===== config.mk =====
export PLATFORM = ihp-sg13g2
export DESIGN_NAME = sample_ram_arbiter_flat
export DESIGN_NICKNAME = d
export VERILOG_FILES = /design/src/rtl/sample_ram_arbiter_if.sv /design/src/rtl/sample_ram_arbiter.sv /design/src/flat_wrapper.sv
export SDC_FILE = /design/constraint.sdc
export NUM_CORES = 1
export LEC_CHECK = 0
export BUFFER_PORTS_ARGS = -buffer_cell sg13g2_buf_2
export CAP_MARGIN = 10
export CORE_MARGIN = 17
export CORE_UTILIZATION = 37
export DETAILED_ROUTE_END_ITERATION = 8
export GPL_TIMING_DRIVEN = 0
export SKIP_CTS_REPAIR_TIMING = 1
export SYNTH_ARGS = -nofsm -noshare
export SYNTH_HDL_FRONTEND = slang
export SYNTH_SLANG_ARGS = --single-unit
export TNS_END_PERCENT = 5

===== constraint.sdc =====
create_clock -name clk -period 3.5 [get_ports clk]
set_clock_uncertainty 0.1 [all_clocks]
set_input_delay 0.35 -clock clk [delete_from_list [all_inputs] [get_ports clk]]
set_output_delay 0.35 -clock clk [all_outputs]
set_load 0.02 [all_outputs]

===== src/rtl/sample_ram_arbiter_if.sv =====
`default_nettype none
// ============================================================================
// Module   : sample_ram_arbiter_if
// Brief    : Writer, burst-reader and RAM signals of the sample RAM arbiter.
// Revision : 1.0  initial release
// ============================================================================
interface sample_ram_arbiter_if #(
  parameter int ADDR_W = 16,
  parameter int DATA_W = 16,
  parameter int LEN_W  = 16
);
  logic              wr_en;
  logic [ADDR_W-1:0] wr_addr;
  logic [DATA_W-1:0] wr_data;
  logic              rd_req;
  logic [ADDR_W-1:0] rd_addr;
  logic [LEN_W-1:0]  rd_len;
  logic              rd_ack;
  logic              rd_busy;
  logic              rd_data_valid;
  logic [DATA_W-1:0] rd_data;
  logic              rd_done;
  logic              ram_en;
  logic              ram_we;
  logic [ADDR_W-1:0] ram_addr;
  logic [DATA_W-1:0] ram_wdata;
  logic [DATA_W-1:0] ram_rdata;

  modport slave (
    input  wr_en, wr_addr, wr_data, rd_req, rd_addr, rd_len, ram_rdata,
    output rd_ack, rd_busy, rd_data_valid, rd_data, rd_done,
           ram_en, ram_we, ram_addr, ram_wdata
  );

  modport master (
    output wr_en, wr_addr, wr_data, rd_req, rd_addr, rd_len, ram_rdata,
    input  rd_ack, rd_busy, rd_data_valid, rd_data, rd_done,
           ram_en, ram_we, ram_addr, ram_wdata
  );
endinterface
`default_nettype wire


===== src/rtl/sample_ram_arbiter.sv =====
`default_nettype none
// ============================================================================
// Module   : sample_ram_arbiter
// Brief    : Shares a single-port sample RAM between a queued writer and a
//            wrapping burst reader that only uses write-idle cycles.
// Revision : 1.0  initial release
// ============================================================================
module sample_ram_arbiter #(
  parameter int ADDR_W = 16,
  parameter int DATA_W = 16,
  parameter int LEN_W  = 16
) (
  input  wire logic            clk,
  input  wire logic            rst_n,
  sample_ram_arbiter_if.slave  bus
);

  typedef enum logic [1:0] {
    S_IDLE  = 2'd0,
    S_BURST = 2'd1,
    S_DRAIN = 2'd2
  } state_t;

  state_t            r_state;
  state_t            w_state_nxt;

  logic [ADDR_W-1:0] r_q_addr [2];
  logic [DATA_W-1:0] r_q_data [2];
  logic [1:0]        r_q_cnt;
  logic              r_q_head;

  logic [ADDR_W-1:0] r_rd_ptr;
  logic [LEN_W-1:0]  r_remaining;
  logic              r_rd_inflight;
  logic              r_rd_valid;
  logic [DATA_W-1:0] r_rd_data;
  logic              r_rd_ack;
  logic              r_rd_done;

  logic              w_burst_pending;
  logic              w_grant_rd;
  logic              w_grant_wr;
  logic              w_tail;
  logic              w_load;
  logic              w_ack_nxt;
  logic              w_done_nxt;

  // Grants depend on registered state only, so no input reaches the RAM port combinationally.
  assign w_burst_pending = (r_state == S_BURST) && (r_remaining != '0);
  assign w_grant_rd      = w_burst_pending && (r_q_cnt != 2'd2);
  assign w_grant_wr      = (r_q_cnt == 2'd2) || ((r_q_cnt != 2'd0) && !w_burst_pending);
  assign w_tail          = r_q_head ^ (r_q_cnt == 2'd1);

  always_ff @(posedge clk) begin
    if (!rst_n) begin
      r_state <= S_IDLE;
    end else begin
      r_state <= w_state_nxt;
    end
  end

  always_comb begin
    w_state_nxt = r_state;
    w_load      = 1'b0;
    w_ack_nxt   = 1'b0;
    w_done_nxt  = 1'b0;
    case (r_state)
      S_IDLE: begin
        if (bus.rd_req) begin
          w_load      = 1'b1;
          w_ack_nxt   = 1'b1;
          w_state_nxt = (bus.rd_len == '0) ? S_DRAIN : S_BURST;
        end
      end
      S_BURST: begin
        if (w_grant_rd && (r_remaining == LEN_W'(1))) begin
          w_state_nxt = S_DRAIN;
        end
      end
      S_DRAIN: begin
        // Only the final read can still be in flight here; it reaches rd_data on this edge.
        w_done_nxt  = 1'b1;
        w_state_nxt = S_IDLE;
      end
      default: w_state_nxt = S_IDLE;
    endcase
  end

  always_ff @(posedge clk) begin
    if (!rst_n) begin
      r_q_cnt       <= 2'd0;
      r_q_head      <= 1'b0;
      r_rd_ptr      <= '0;
      r_remaining   <= '0;
      r_rd_inflight <= 1'b0;
      r_rd_valid    <= 1'b0;
      r_rd_data     <= '0;
      r_rd_ack      <= 1'b0;
      r_rd_done     <= 1'b0;
    end else begin
      r_rd_ack      <= w_ack_nxt;
      r_rd_done     <= w_done_nxt;
      r_rd_inflight <= w_grant_rd;
      r_rd_valid    <= r_rd_inflight;
      if (r_rd_inflight) begin
        r_rd_data <= bus.ram_rdata;
      end
      if (w_load) begin
        r_rd_ptr    <= bus.rd_addr;
        r_remaining <= bus.rd_len;
      end else if (w_grant_rd) begin
        r_rd_ptr    <= r_rd_ptr + ADDR_W'(1);
        r_remaining <= r_remaining - LEN_W'(1);
      end
      r_q_head <= r_q_head ^ w_grant_wr;
      r_q_cnt  <= r_q_cnt + {1'b0, bus.wr_en} - {1'b0, w_grant_wr};
    end
  end

  // Entry storage needs no reset: nothing reads it while the count is zero.
  always_ff @(posedge clk) begin
    if (bus.wr_en) begin
      r_q_addr[w_tail] <= bus.wr_addr;
      r_q_data[w_tail] <= bus.wr_data;
    end
  end

  assign bus.ram_en        = w_grant_wr | w_grant_rd;
  assign bus.ram_we        = w_grant_wr;
  assign bus.ram_addr      = w_grant_wr ? r_q_addr[r_q_head] : (w_grant_rd ? r_rd_ptr : '0);
  assign bus.ram_wdata     = w_grant_wr ? r_q_data[r_q_head] : '0;
  assign bus.rd_ack        = r_rd_ack;
  assign bus.rd_busy       = (r_state != S_IDLE);
  assign bus.rd_data_valid = r_rd_valid;
  assign bus.rd_data       = r_rd_data;
  assign bus.rd_done       = r_rd_done;

endmodule
`default_nettype wire

===== src/flat_wrapper.sv =====
// flat-port wrapper written by rule: the top's interface ports become plain ports
module sample_ram_arbiter_flat 
#(
  parameter int ADDR_W = 16,
  parameter int DATA_W = 16,
  parameter int LEN_W  = 16
)
  (clk, rst_n, bus_wr_en, bus_wr_addr, bus_wr_data, bus_rd_req, bus_rd_addr, bus_rd_len, bus_ram_rdata, bus_rd_ack, bus_rd_busy, bus_rd_data_valid, bus_rd_data, bus_rd_done, bus_ram_en, bus_ram_we, bus_ram_addr, bus_ram_wdata);
  sample_ram_arbiter_if #(.ADDR_W(ADDR_W), .DATA_W(DATA_W), .LEN_W(LEN_W)) bus_i ();
  input  wire logic clk;
  input  wire logic rst_n;
  input wire logic [$bits(bus_i.wr_en)-1:0] bus_wr_en;
  input wire logic [$bits(bus_i.wr_addr)-1:0] bus_wr_addr;
  input wire logic [$bits(bus_i.wr_data)-1:0] bus_wr_data;
  input wire logic [$bits(bus_i.rd_req)-1:0] bus_rd_req;
  input wire logic [$bits(bus_i.rd_addr)-1:0] bus_rd_addr;
  input wire logic [$bits(bus_i.rd_len)-1:0] bus_rd_len;
  input wire logic [$bits(bus_i.ram_rdata)-1:0] bus_ram_rdata;
  output wire logic [$bits(bus_i.rd_ack)-1:0] bus_rd_ack;
  output wire logic [$bits(bus_i.rd_busy)-1:0] bus_rd_busy;
  output wire logic [$bits(bus_i.rd_data_valid)-1:0] bus_rd_data_valid;
  output wire logic [$bits(bus_i.rd_data)-1:0] bus_rd_data;
  output wire logic [$bits(bus_i.rd_done)-1:0] bus_rd_done;
  output wire logic [$bits(bus_i.ram_en)-1:0] bus_ram_en;
  output wire logic [$bits(bus_i.ram_we)-1:0] bus_ram_we;
  output wire logic [$bits(bus_i.ram_addr)-1:0] bus_ram_addr;
  output wire logic [$bits(bus_i.ram_wdata)-1:0] bus_ram_wdata;
  assign bus_i.wr_en = bus_wr_en;
  assign bus_i.wr_addr = bus_wr_addr;
  assign bus_i.wr_data = bus_wr_data;
  assign bus_i.rd_req = bus_rd_req;
  assign bus_i.rd_addr = bus_rd_addr;
  assign bus_i.rd_len = bus_rd_len;
  assign bus_i.ram_rdata = bus_ram_rdata;
  assign bus_rd_ack = bus_i.rd_ack;
  assign bus_rd_busy = bus_i.rd_busy;
  assign bus_rd_data_valid = bus_i.rd_data_valid;
  assign bus_rd_data = bus_i.rd_data;
  assign bus_rd_done = bus_i.rd_done;
  assign bus_ram_en = bus_i.ram_en;
  assign bus_ram_we = bus_i.ram_we;
  assign bus_ram_addr = bus_i.ram_addr;
  assign bus_ram_wdata = bus_i.ram_wdata;
  sample_ram_arbiter #(.ADDR_W(ADDR_W), .DATA_W(DATA_W), .LEN_W(LEN_W)) u_core (.clk(clk), .rst_n(rst_n), .bus(bus_i));
endmodule

==> metrics, run 1 <==
outcome=finished, violations left; violated checks=fanout limit; Seq/Total Area, Yosys=52.54%; simple-gate portion of the synthesized area=18.23%; Synth warnings=1; Mean Syn Cell Area=17.94 um^2; # clock sinks=122; I/O pin cnt=138; Post-Syn Instances=634; total CTS buffers=49; Metal4 Wirelength=556 um; global route overflow=0; Die Span Y=209.3 um; Final Max Slew Viols=0; antenna violations before repair=0; max_cap viols=0; first-pass GRT wire length=39.88 mm; Detail Route Antenna Nets=0; routability cong.=0.5182; Critical Path AT=2.16 ns; crit-path most repeated cell=buf_1; Pre-antenna DRT Iters=4; worst-margin pin slew=0.3492 ns; Starting Density=38.28%; vias=5346; Hold WC Path Type=input pin to flip-flop; CP peak stage delay=0.22 ns; post-layout util=51.43%; Setup crit end kind=output port; footprint of the multi-input gates=4776 um^2; Setup Total Neg Slack=0 ns; worst setup margin=0.8850 ns; nets=1062; WL Metal2=13.59 mm; DP Wirelength=20.40 mm; # rows=45; CP delay by family, top=buffers and inverters; fin crit period=2.615 ns; Distinct cells, synth=33; dpl cells=927; drt initial violations=275; leakage dissipation=992.8 nW; drt via density=5.444; Total GRT Usage=8.018%; Area Growth Syn to Fin=34.37%; routed length on Metal3=12.03 mm; area share of xor/xnor cells in the synthesized design=1.404%; Placement Setup Slack=1.282 ns; Synth Flop Type=dfrbpq_1; Pwr Density=321.9 nW/um^2; startpoint types=flip-flop; Tcrit/Tclk final=74.71%; final setup violation count=0; filler cell count=1752; commonest non-fill, non-tap cell in the layout=buf_2; core box area=29720 um^2; slowest CP cell=dfrbpq_1; pin count of the biggest net entering global routing=17; synthesized flop and latch total=122; max-fanout violation count=1; Clk Latency, worst-skew pair=0.36 ns; Clock Pin Slew Worst Setup and Hold Paths=0.02 ns; Die ar.=43830 um^2; CTS tree=built; well tap count=0; commonest non-fill, non-tap cells in the layout=148 x buf_2, 122 x dfrbpq_1, 122 x tiehi; Buf/Inv on CP=7; flip-flop and latch area=5977 um^2; Clock Path Buffers=3; Crit Path Category=flip-flop to output port; relative max-transition margin=86.07%; ANT cells=0; Max Fclk=0.3824 GHz; share of cells above drive strength 1=21.69%; Hold Slack=0.06012 ns; detailed-route DRC error count=0; RSZ-0062 raised after global routing=false; Placed Instance Area=13750 um^2; CP Max Fanout=8; Routed WL=26.17 mm; post-synthesis compound-gate area fraction=11.18%; Netlist Area Pre-Place=11380 um^2; Non-Filler Instances=982; H-tree levels=5; die width=209.3 um; cell area after layout=15290 um^2; Fin. Hold Viols=0; largest family of logic cells by synthesized area=simple AND/OR/NAND/NOR gates; drt wl/cell=26.65 um; PortBufs=136; peak supply drop=3214 uV; total power draw=4.920 mW; worst endpoint required time=3.05 ns; vias in the first global route=5732; Root Driver=buf_8; CP cell instances=nor2b_1 > nand2_1 > buf_4 > buf_1 > nor2_2 > buf_8 > buf_1 > buf_8 > buf_1 > nand2_1 > o21ai_1 > buf_2; post-synthesis mux area share=11.16%
## worst reg2reg max path: stages (launching register included)
cell and delay, ns:
dfrbpq_1 0.21, nor4_1 0.32, and4_1 0.25, buf_8 0.10
nor2_2 0.04, buf_8 0.08, buf_1 0.17, buf_8 0.12
buf_1 0.15, a221oi_1 0.17
## registers in the layout, summed over array words and instances, names as in the netlist, named ones only
| register | flops |
|---|---|
| u_core.bus.rd_data_valid | 1 |
| u_core.bus.rd_done | 1 |
| u_core.r_rd_ptr | 16 |
| u_core.r_q_addr | 32 |
| u_core.r_state | 2 |
| u_core.r_q_cnt | 2 |
| u_core.r_remaining | 16 |
| u_core.r_q_data | 32 |
| u_core.r_rd_inflight | 1 |
| u_core.bus.rd_ack | 1 |
| u_core.r_q_head | 1 |
| u_core.bus.rd_data | 16 |
## synthesized netlist by cell type, types with 5 or more instances
| master | number | area (um^2) |
|---|---|---|
| and2_1 | 5 | 45.36 |
| nand3_1 | 14 | 127.0 |
| mux2_1 | 70 | 1270 |
| nand2_1 | 54 | 391.9 |
| buf_8 | 9 | 212.3 |
| buf_2 | 12 | 108.9 |
| o21ai_1 | 48 | 435.5 |
| nand2b_1 | 21 | 190.5 |
| nor2_1 | 47 | 341.1 |
| a21oi_1 | 70 | 635.0 |
| dfrbpq_1 | 122 | 5977 |
| a221oi_1 | 5 | 72.58 |
| buf_1 | 25 | 181.4 |
| nand4_1 | 10 | 108.9 |
| inv_1 | 13 | 70.76 |
| a22oi_1 | 7 | 75.94 |
| xnor2_1 | 8 | 116.1 |
| nor2b_1 | 36 | 326.6 |
| nor4_1 | 16 | 174.2 |
| nor3_1 | 11 | 99.79 |
## path summary, 6_finish.rpt
kind	start	cells after the start	slack, ns	end
max	u_core.r_state[0]$_SDFFE_PN0P_	12	0.89	bus_ram_addr[13]
min	bus_ram_rdata[2]	3	0.06	u_core.bus.rd_data[2]$_SDFFE_PN0P_
max reg2reg	u_core.r_remaining[9]$_SDFFE_PN0P_	9	1.63	u_core.r_remaining[5]$_SDFFE_PN0P_
min reg2reg	u_core.bus.rd_data[2]$_SDFFE_PN0P_	2	0.20	u_core.bus.rd_data[2]$_SDFFE_PN0P_
## where the power goes
part / internal [mW] / switching, mW
logic: 0.343 / 0.317
clock network: 1.36 / 0.546
registers: 2.25 / 0.102
## metal layers
layer	GRT usage, %	share of wire [%]
Metal2	19.50	52
Metal3	13.26	46
Metal4	0	2.1
Metal5	0	0
## cells by family after synthesis
logic type | Yosys count
multiplexers | 70
AND/OR/NAND/NOR | 234
buffers and inverters | 62
XOR/XNOR | 11
other | 1
flip-flops | 122
AO/OA/AOI/OAI | 134
## cell type report
cell class	instances	area share (%)
plain buffers	49	3.573
clock buffers	49	9.840
clock inverters	6	0.2137
inverters	13	0.4629
multi-input cells	449	31.24
flip-flops and latches	122	39.10
tie cells	122	5.792
repair buffers	172	9.780
Note: power is estimated with default switching activity, not from simulation.
==> inputs of run 2 (changes only) <==
--- a/config.mk
+++ b/config.mk
@@ -5,6 +5,7 @@
 export SDC_FILE = /design/constraint.sdc
 export NUM_CORES = 1
 export LEC_CHECK = 0
+export ABC_AREA = 1
 export BUFFER_PORTS_ARGS = -buffer_cell sg13g2_buf_2
 export CAP_MARGIN = 10
 export CORE_MARGIN = 17
==> constraint.sdc (replaced) <==
create_clock -name clk -period 2.3 [get_ports clk]
set_clock_uncertainty 0.1 [all_clocks]
set_input_delay 0.23 -clock clk [delete_from_list [all_inputs] [get_ports clk]]
set_output_delay 0.23 -clock clk [all_outputs]
set_load 0.02 [all_outputs]
==> run 2 against run 1 <==
Net effect: the run ends with fanout limit, setup timing unresolved; worst hold slack worse by 0.057 ns; sequential share of layout area is 3.1 points lower; total power is 59% higher; via count is 7.9% higher; final area is 8.8% higher; global-route usage hardly changed; core utilization is 5.3 points higher; clock power is 53% higher; highest routed layer is now Metal5.
==> metrics, run 2 <==
leakage dissipation=918.9 nW (was 992.8 nW); total power draw=7.838 mW (was 4.920 mW); share of cells above drive strength 1=21.51% (was 21.69%); count leader, synth=dfrbpq_1 (unchanged); routability cong.=0.5389 (was 0.5182); Distinct cells, synth=31 (was 33); Setup crit end kind=output port (unchanged); Synth warnings=1 (unchanged); Synth Flop Type=dfrbpq_1 (unchanged); Pwr Density=471.3 nW/um^2 (was 321.9 nW/um^2); fin crit period=2.382 ns; NetSw=1.674 mW (was 0.9654 mW); Gate power share=17.1% (was 13.4%); Tcrit/Tclk final=103.6%; Critical Path AT=2.05 ns (was 2.16 ns); Netlist Area Pre-Place=11040 um^2 (was 11380 um^2); peak supply drop=9437 uV (was 3214 uV); worst setup margin=-0.08232 ns (was 0.8850 ns); max_cap viols=0 (unchanged); DP Wirelength=20.29 mm (was 20.40 mm); well tap count=0 (unchanged); Clk Latency, worst-skew pair=0.37 ns (was 0.36 ns); Post-Syn Instances=663 (was 634); Final Max Slew Viols=0 (unchanged); RSZ-0062 raised after global routing=true (was false); # rows=45 (unchanged); pin count of the biggest net entering global routing=17 (unchanged); Yosys top cell area share=54.14% (was 52.54%); Routed WL=27.23 mm (was 26.17 mm); synthesized flop and latch total=122 (unchanged); Pre-antenna DRT Iters=4 (unchanged); Fin. Hold Viols=0 (unchanged); I/O pin cnt=138 (unchanged); # clock sinks=122 (unchanged); filler cell count=1596 (was 1752); global route overflow=0 (unchanged); violated checks=fanout limit, setup timing (was fanout limit); worst endpoint required time=1.97 ns (was 3.05 ns); relative max-transition margin=88.53% (was 86.07%); synth top area cells=dfrbpq_1 54%, mux2_1 8.1%, a21oi_1 6.5% (was dfrbpq_1 53%, mux2_1 11%, a21oi_1 5.6%); die width=206.7 um (was 209.3 um); detailed-route DRC error count=0 (unchanged); Area Growth Syn to Fin=50.64% (was 34.37%); worst-margin pin slew=0.2876 ns (was 0.3492 ns); drt via density=5.237 (was 5.444); Detail Route Antenna Nets=0 (unchanged); P_int=6.163 mW (was 3.954 mW); startpoint types=flip-flop (unchanged); Seq/Total Area, Yosys=54.14% (was 52.54%); Root Driver=buf_8 (unchanged); crit-path most repeated cell=nand2_2 (was buf_1); antenna violations before repair=0 (unchanged); commonest non-fill, non-tap cell in the layout=buf_2 (unchanged); CTS tree=built (unchanged); area leader, netlist=dfrbpq_1 (unchanged); Die ar.=42740 um^2 (was 43830 um^2); slowest CP cell=dfrbpq_2 (was dfrbpq_1); outcome=finished, violations left (unchanged); CP peak stage delay=0.18 ns (was 0.22 ns); CP Max Fanout=8 (unchanged); max-fanout violation count=1 (unchanged); Die Span Y=206.7 um (was 209.3 um); drt initial violations=252 (was 275); total CTS buffers=49 (unchanged); Clk pwr share=37.0% (was 38.7%); Clock Path Buffers=3 (unchanged); PortBufs=137 (was 136); Starting Density=37.66% (was 38.28%); Total GRT Usage=8.050% (was 8.018%); Clock Pin Slew Worst Setup and Hold Paths=0.02 ns (about the same); Crit Path Category=flip-flop to output port (unchanged); Setup Total Neg Slack=-0.8221 ns (was 0 ns); Sw Share=21.35% (was 19.62%); commonest non-fill, non-tap cells in the layout=137 x buf_2, 122 x tiehi, 120 x dfrbpq_1 (was 148 x buf_2, 122 x dfrbpq_1, 122 x tiehi); biggest regs=u_core.r_q_addr: 32 flops, u_core.r_q_data: 32 flops (unchanged); final setup violation count=23 (was 0); core box area=29310 um^2 (was 29720 um^2); Mean Syn Cell Area=16.65 um^2 (was 17.94 um^2); vias in the first global route=5650 (was 5732); nets=1182 (was 1062); Hold WC Path Type=input pin to flip-flop (unchanged); vias=5771 (was 5346); Max Fclk=0.4198 GHz; CP cell instances=nor2_2 > nand2_2 > nor2_2 > nand3_1 > nor2_2 > nand4_1 > nand2_2 > inv_2 > nand2_2 > o21ai_1 > buf_4 > inv_4 > buf_8 > buf_16 > nand2_2 > o21ai_1 > buf_2 (was nor2b_1 > nand2_1 > buf_4 > buf_1 > nor2_2 > buf_8 > buf_1 > buf_8 > buf_1 > nand2_1 > o21ai_1 > buf_2); ANT cells=0 (unchanged); Post-synth top cells=122 x dfrbpq_1, 94 x nand2_1, 79 x a21oi_1 (was 122 x dfrbpq_1, 70 x a21oi_1, 70 x mux2_1); H-tree levels=5 (unchanged); drt wl/cell=24.71 um (was 26.65 um); first-pass GRT wire length=38.62 mm (was 39.88 mm); sequential share of power=45.9% (was 47.9%)
[run 2: cell types whose count changed in the layout (fill, tap and decap cells not counted), sizes merged, moves of 9 or more]
| cell | before | now |
|---|---|---|
| inv | 19 | 79 |
| buf | 270 | 282 |
| dlygate4sd3 | 0 | 71 |
| nor2b | 36 | 5 |
| nor4 | 18 | 9 |
| o21ai | 48 | 75 |
| mux2 | 70 | 49 |
| nand2b | 21 | 5 |
| nand2 | 54 | 97 |
[run 2: area by class of cell]
type / count / area [um^2] / area share (%)
plain buffers: 40 / 426.4 / 2.564
clock buffers: 49 / 1504 / 9.045
clock inverters: 6 / 32.66 / 0.1964
inverters: 73 / 408.2 / 2.455
multi-input cells: 426 / 4367 / 26.26
flip-flops and latches: 122 / 5980 / 35.96
tie cells: 122 / 885.4 / 5.325
repair buffers: 264 / 3025 / 18.19
[run 2: critical path: cells and delay by family, from the launching register on]
kind            cells  cell delay, ns
compound gates      2            0.13
buf+inv             6            0.48
flops               1            0.18
simple gates        9            0.90
[run 2: logic make-up (layout without fill, tap and decap cells)]
group / Yosys count / in the layout / share of synthesized area (%)
AND/OR/NAND/NOR: 189 / 189 / 14.17
buffers and inverters: 114 / 432 / 6.887
AO/OA/AOI/OAI: 175 / 175 / 14.97
multiplexers: 49 / 49 / 8.054
XOR/XNOR: 13 / 13 / 1.709
flip-flops: 122 / 122 / 54.14
other: 1 / 122 / 0.06575
[run 2: layer usage]
layer	global-route usage [%]	share of wire, %	routed length [um]
Metal2	19.02	53	14340
Metal3	13.69	44	12090
Metal4	0	2.7	736
Metal5	0	0.22	59
[run 2: worst paths after layout]
kind	end	depth (start not counted)	slack, ns	from
max reg2reg	u_core.r_rd_ptr[15]$_SDFFE_PN0P_	15	0.13	u_core.r_remaining[1]$_SDFFE_PN0P_
min	u_core.r_rd_ptr[4]$_SDFFE_PN0P_	3	0.003	bus_rd_addr[4]
max	bus_ram_addr[13]	17	-0.08	u_core.r_remaining[1]$_SDFFE_PN0P_
min reg2reg	u_core.r_q_addr[1][3]$_DFFE_PP_	2	0.20	u_core.r_q_addr[1][3]$_DFFE_PP_
[run 2: power by group through the flow]
stage / Clock, mW / Combinational, mW / Sequential [mW]
floorplan: 0 / 0.738 / 3.59
CTS: 2.93 / 1.13 / 3.60
global route: 3.04 / 1.47 / 3.63
detailed placement: 0 / 1.13 / 3.62
global placement: 0 / 1.06 / 3.61
finish: 2.90 / 1.34 / 3.60
[run 2: stage by stage]
step / area, um^2 / instances / hold WS (ns) / utilization [%] / setup slack, ns
2_1_floorplan: 11920 / 784 / 0.1651 / - / 0.5630
3_3_place_gp: 13160 / 921 / 0.1811 / 44.90 / 0.1421
3_5_place_dp: 13430 / 958 / 0.1916 / 45.81 / -0.1251
4_1_cts: 14970 / 1013 / -0.09169 / 51.06 / -0.5409
5_1_grt: 16630 / 1102 / -0.0003656 / 56.73 / -0.2470
6_report: 16630 / 1102 / 0.002661 / 56.73 / -0.08232
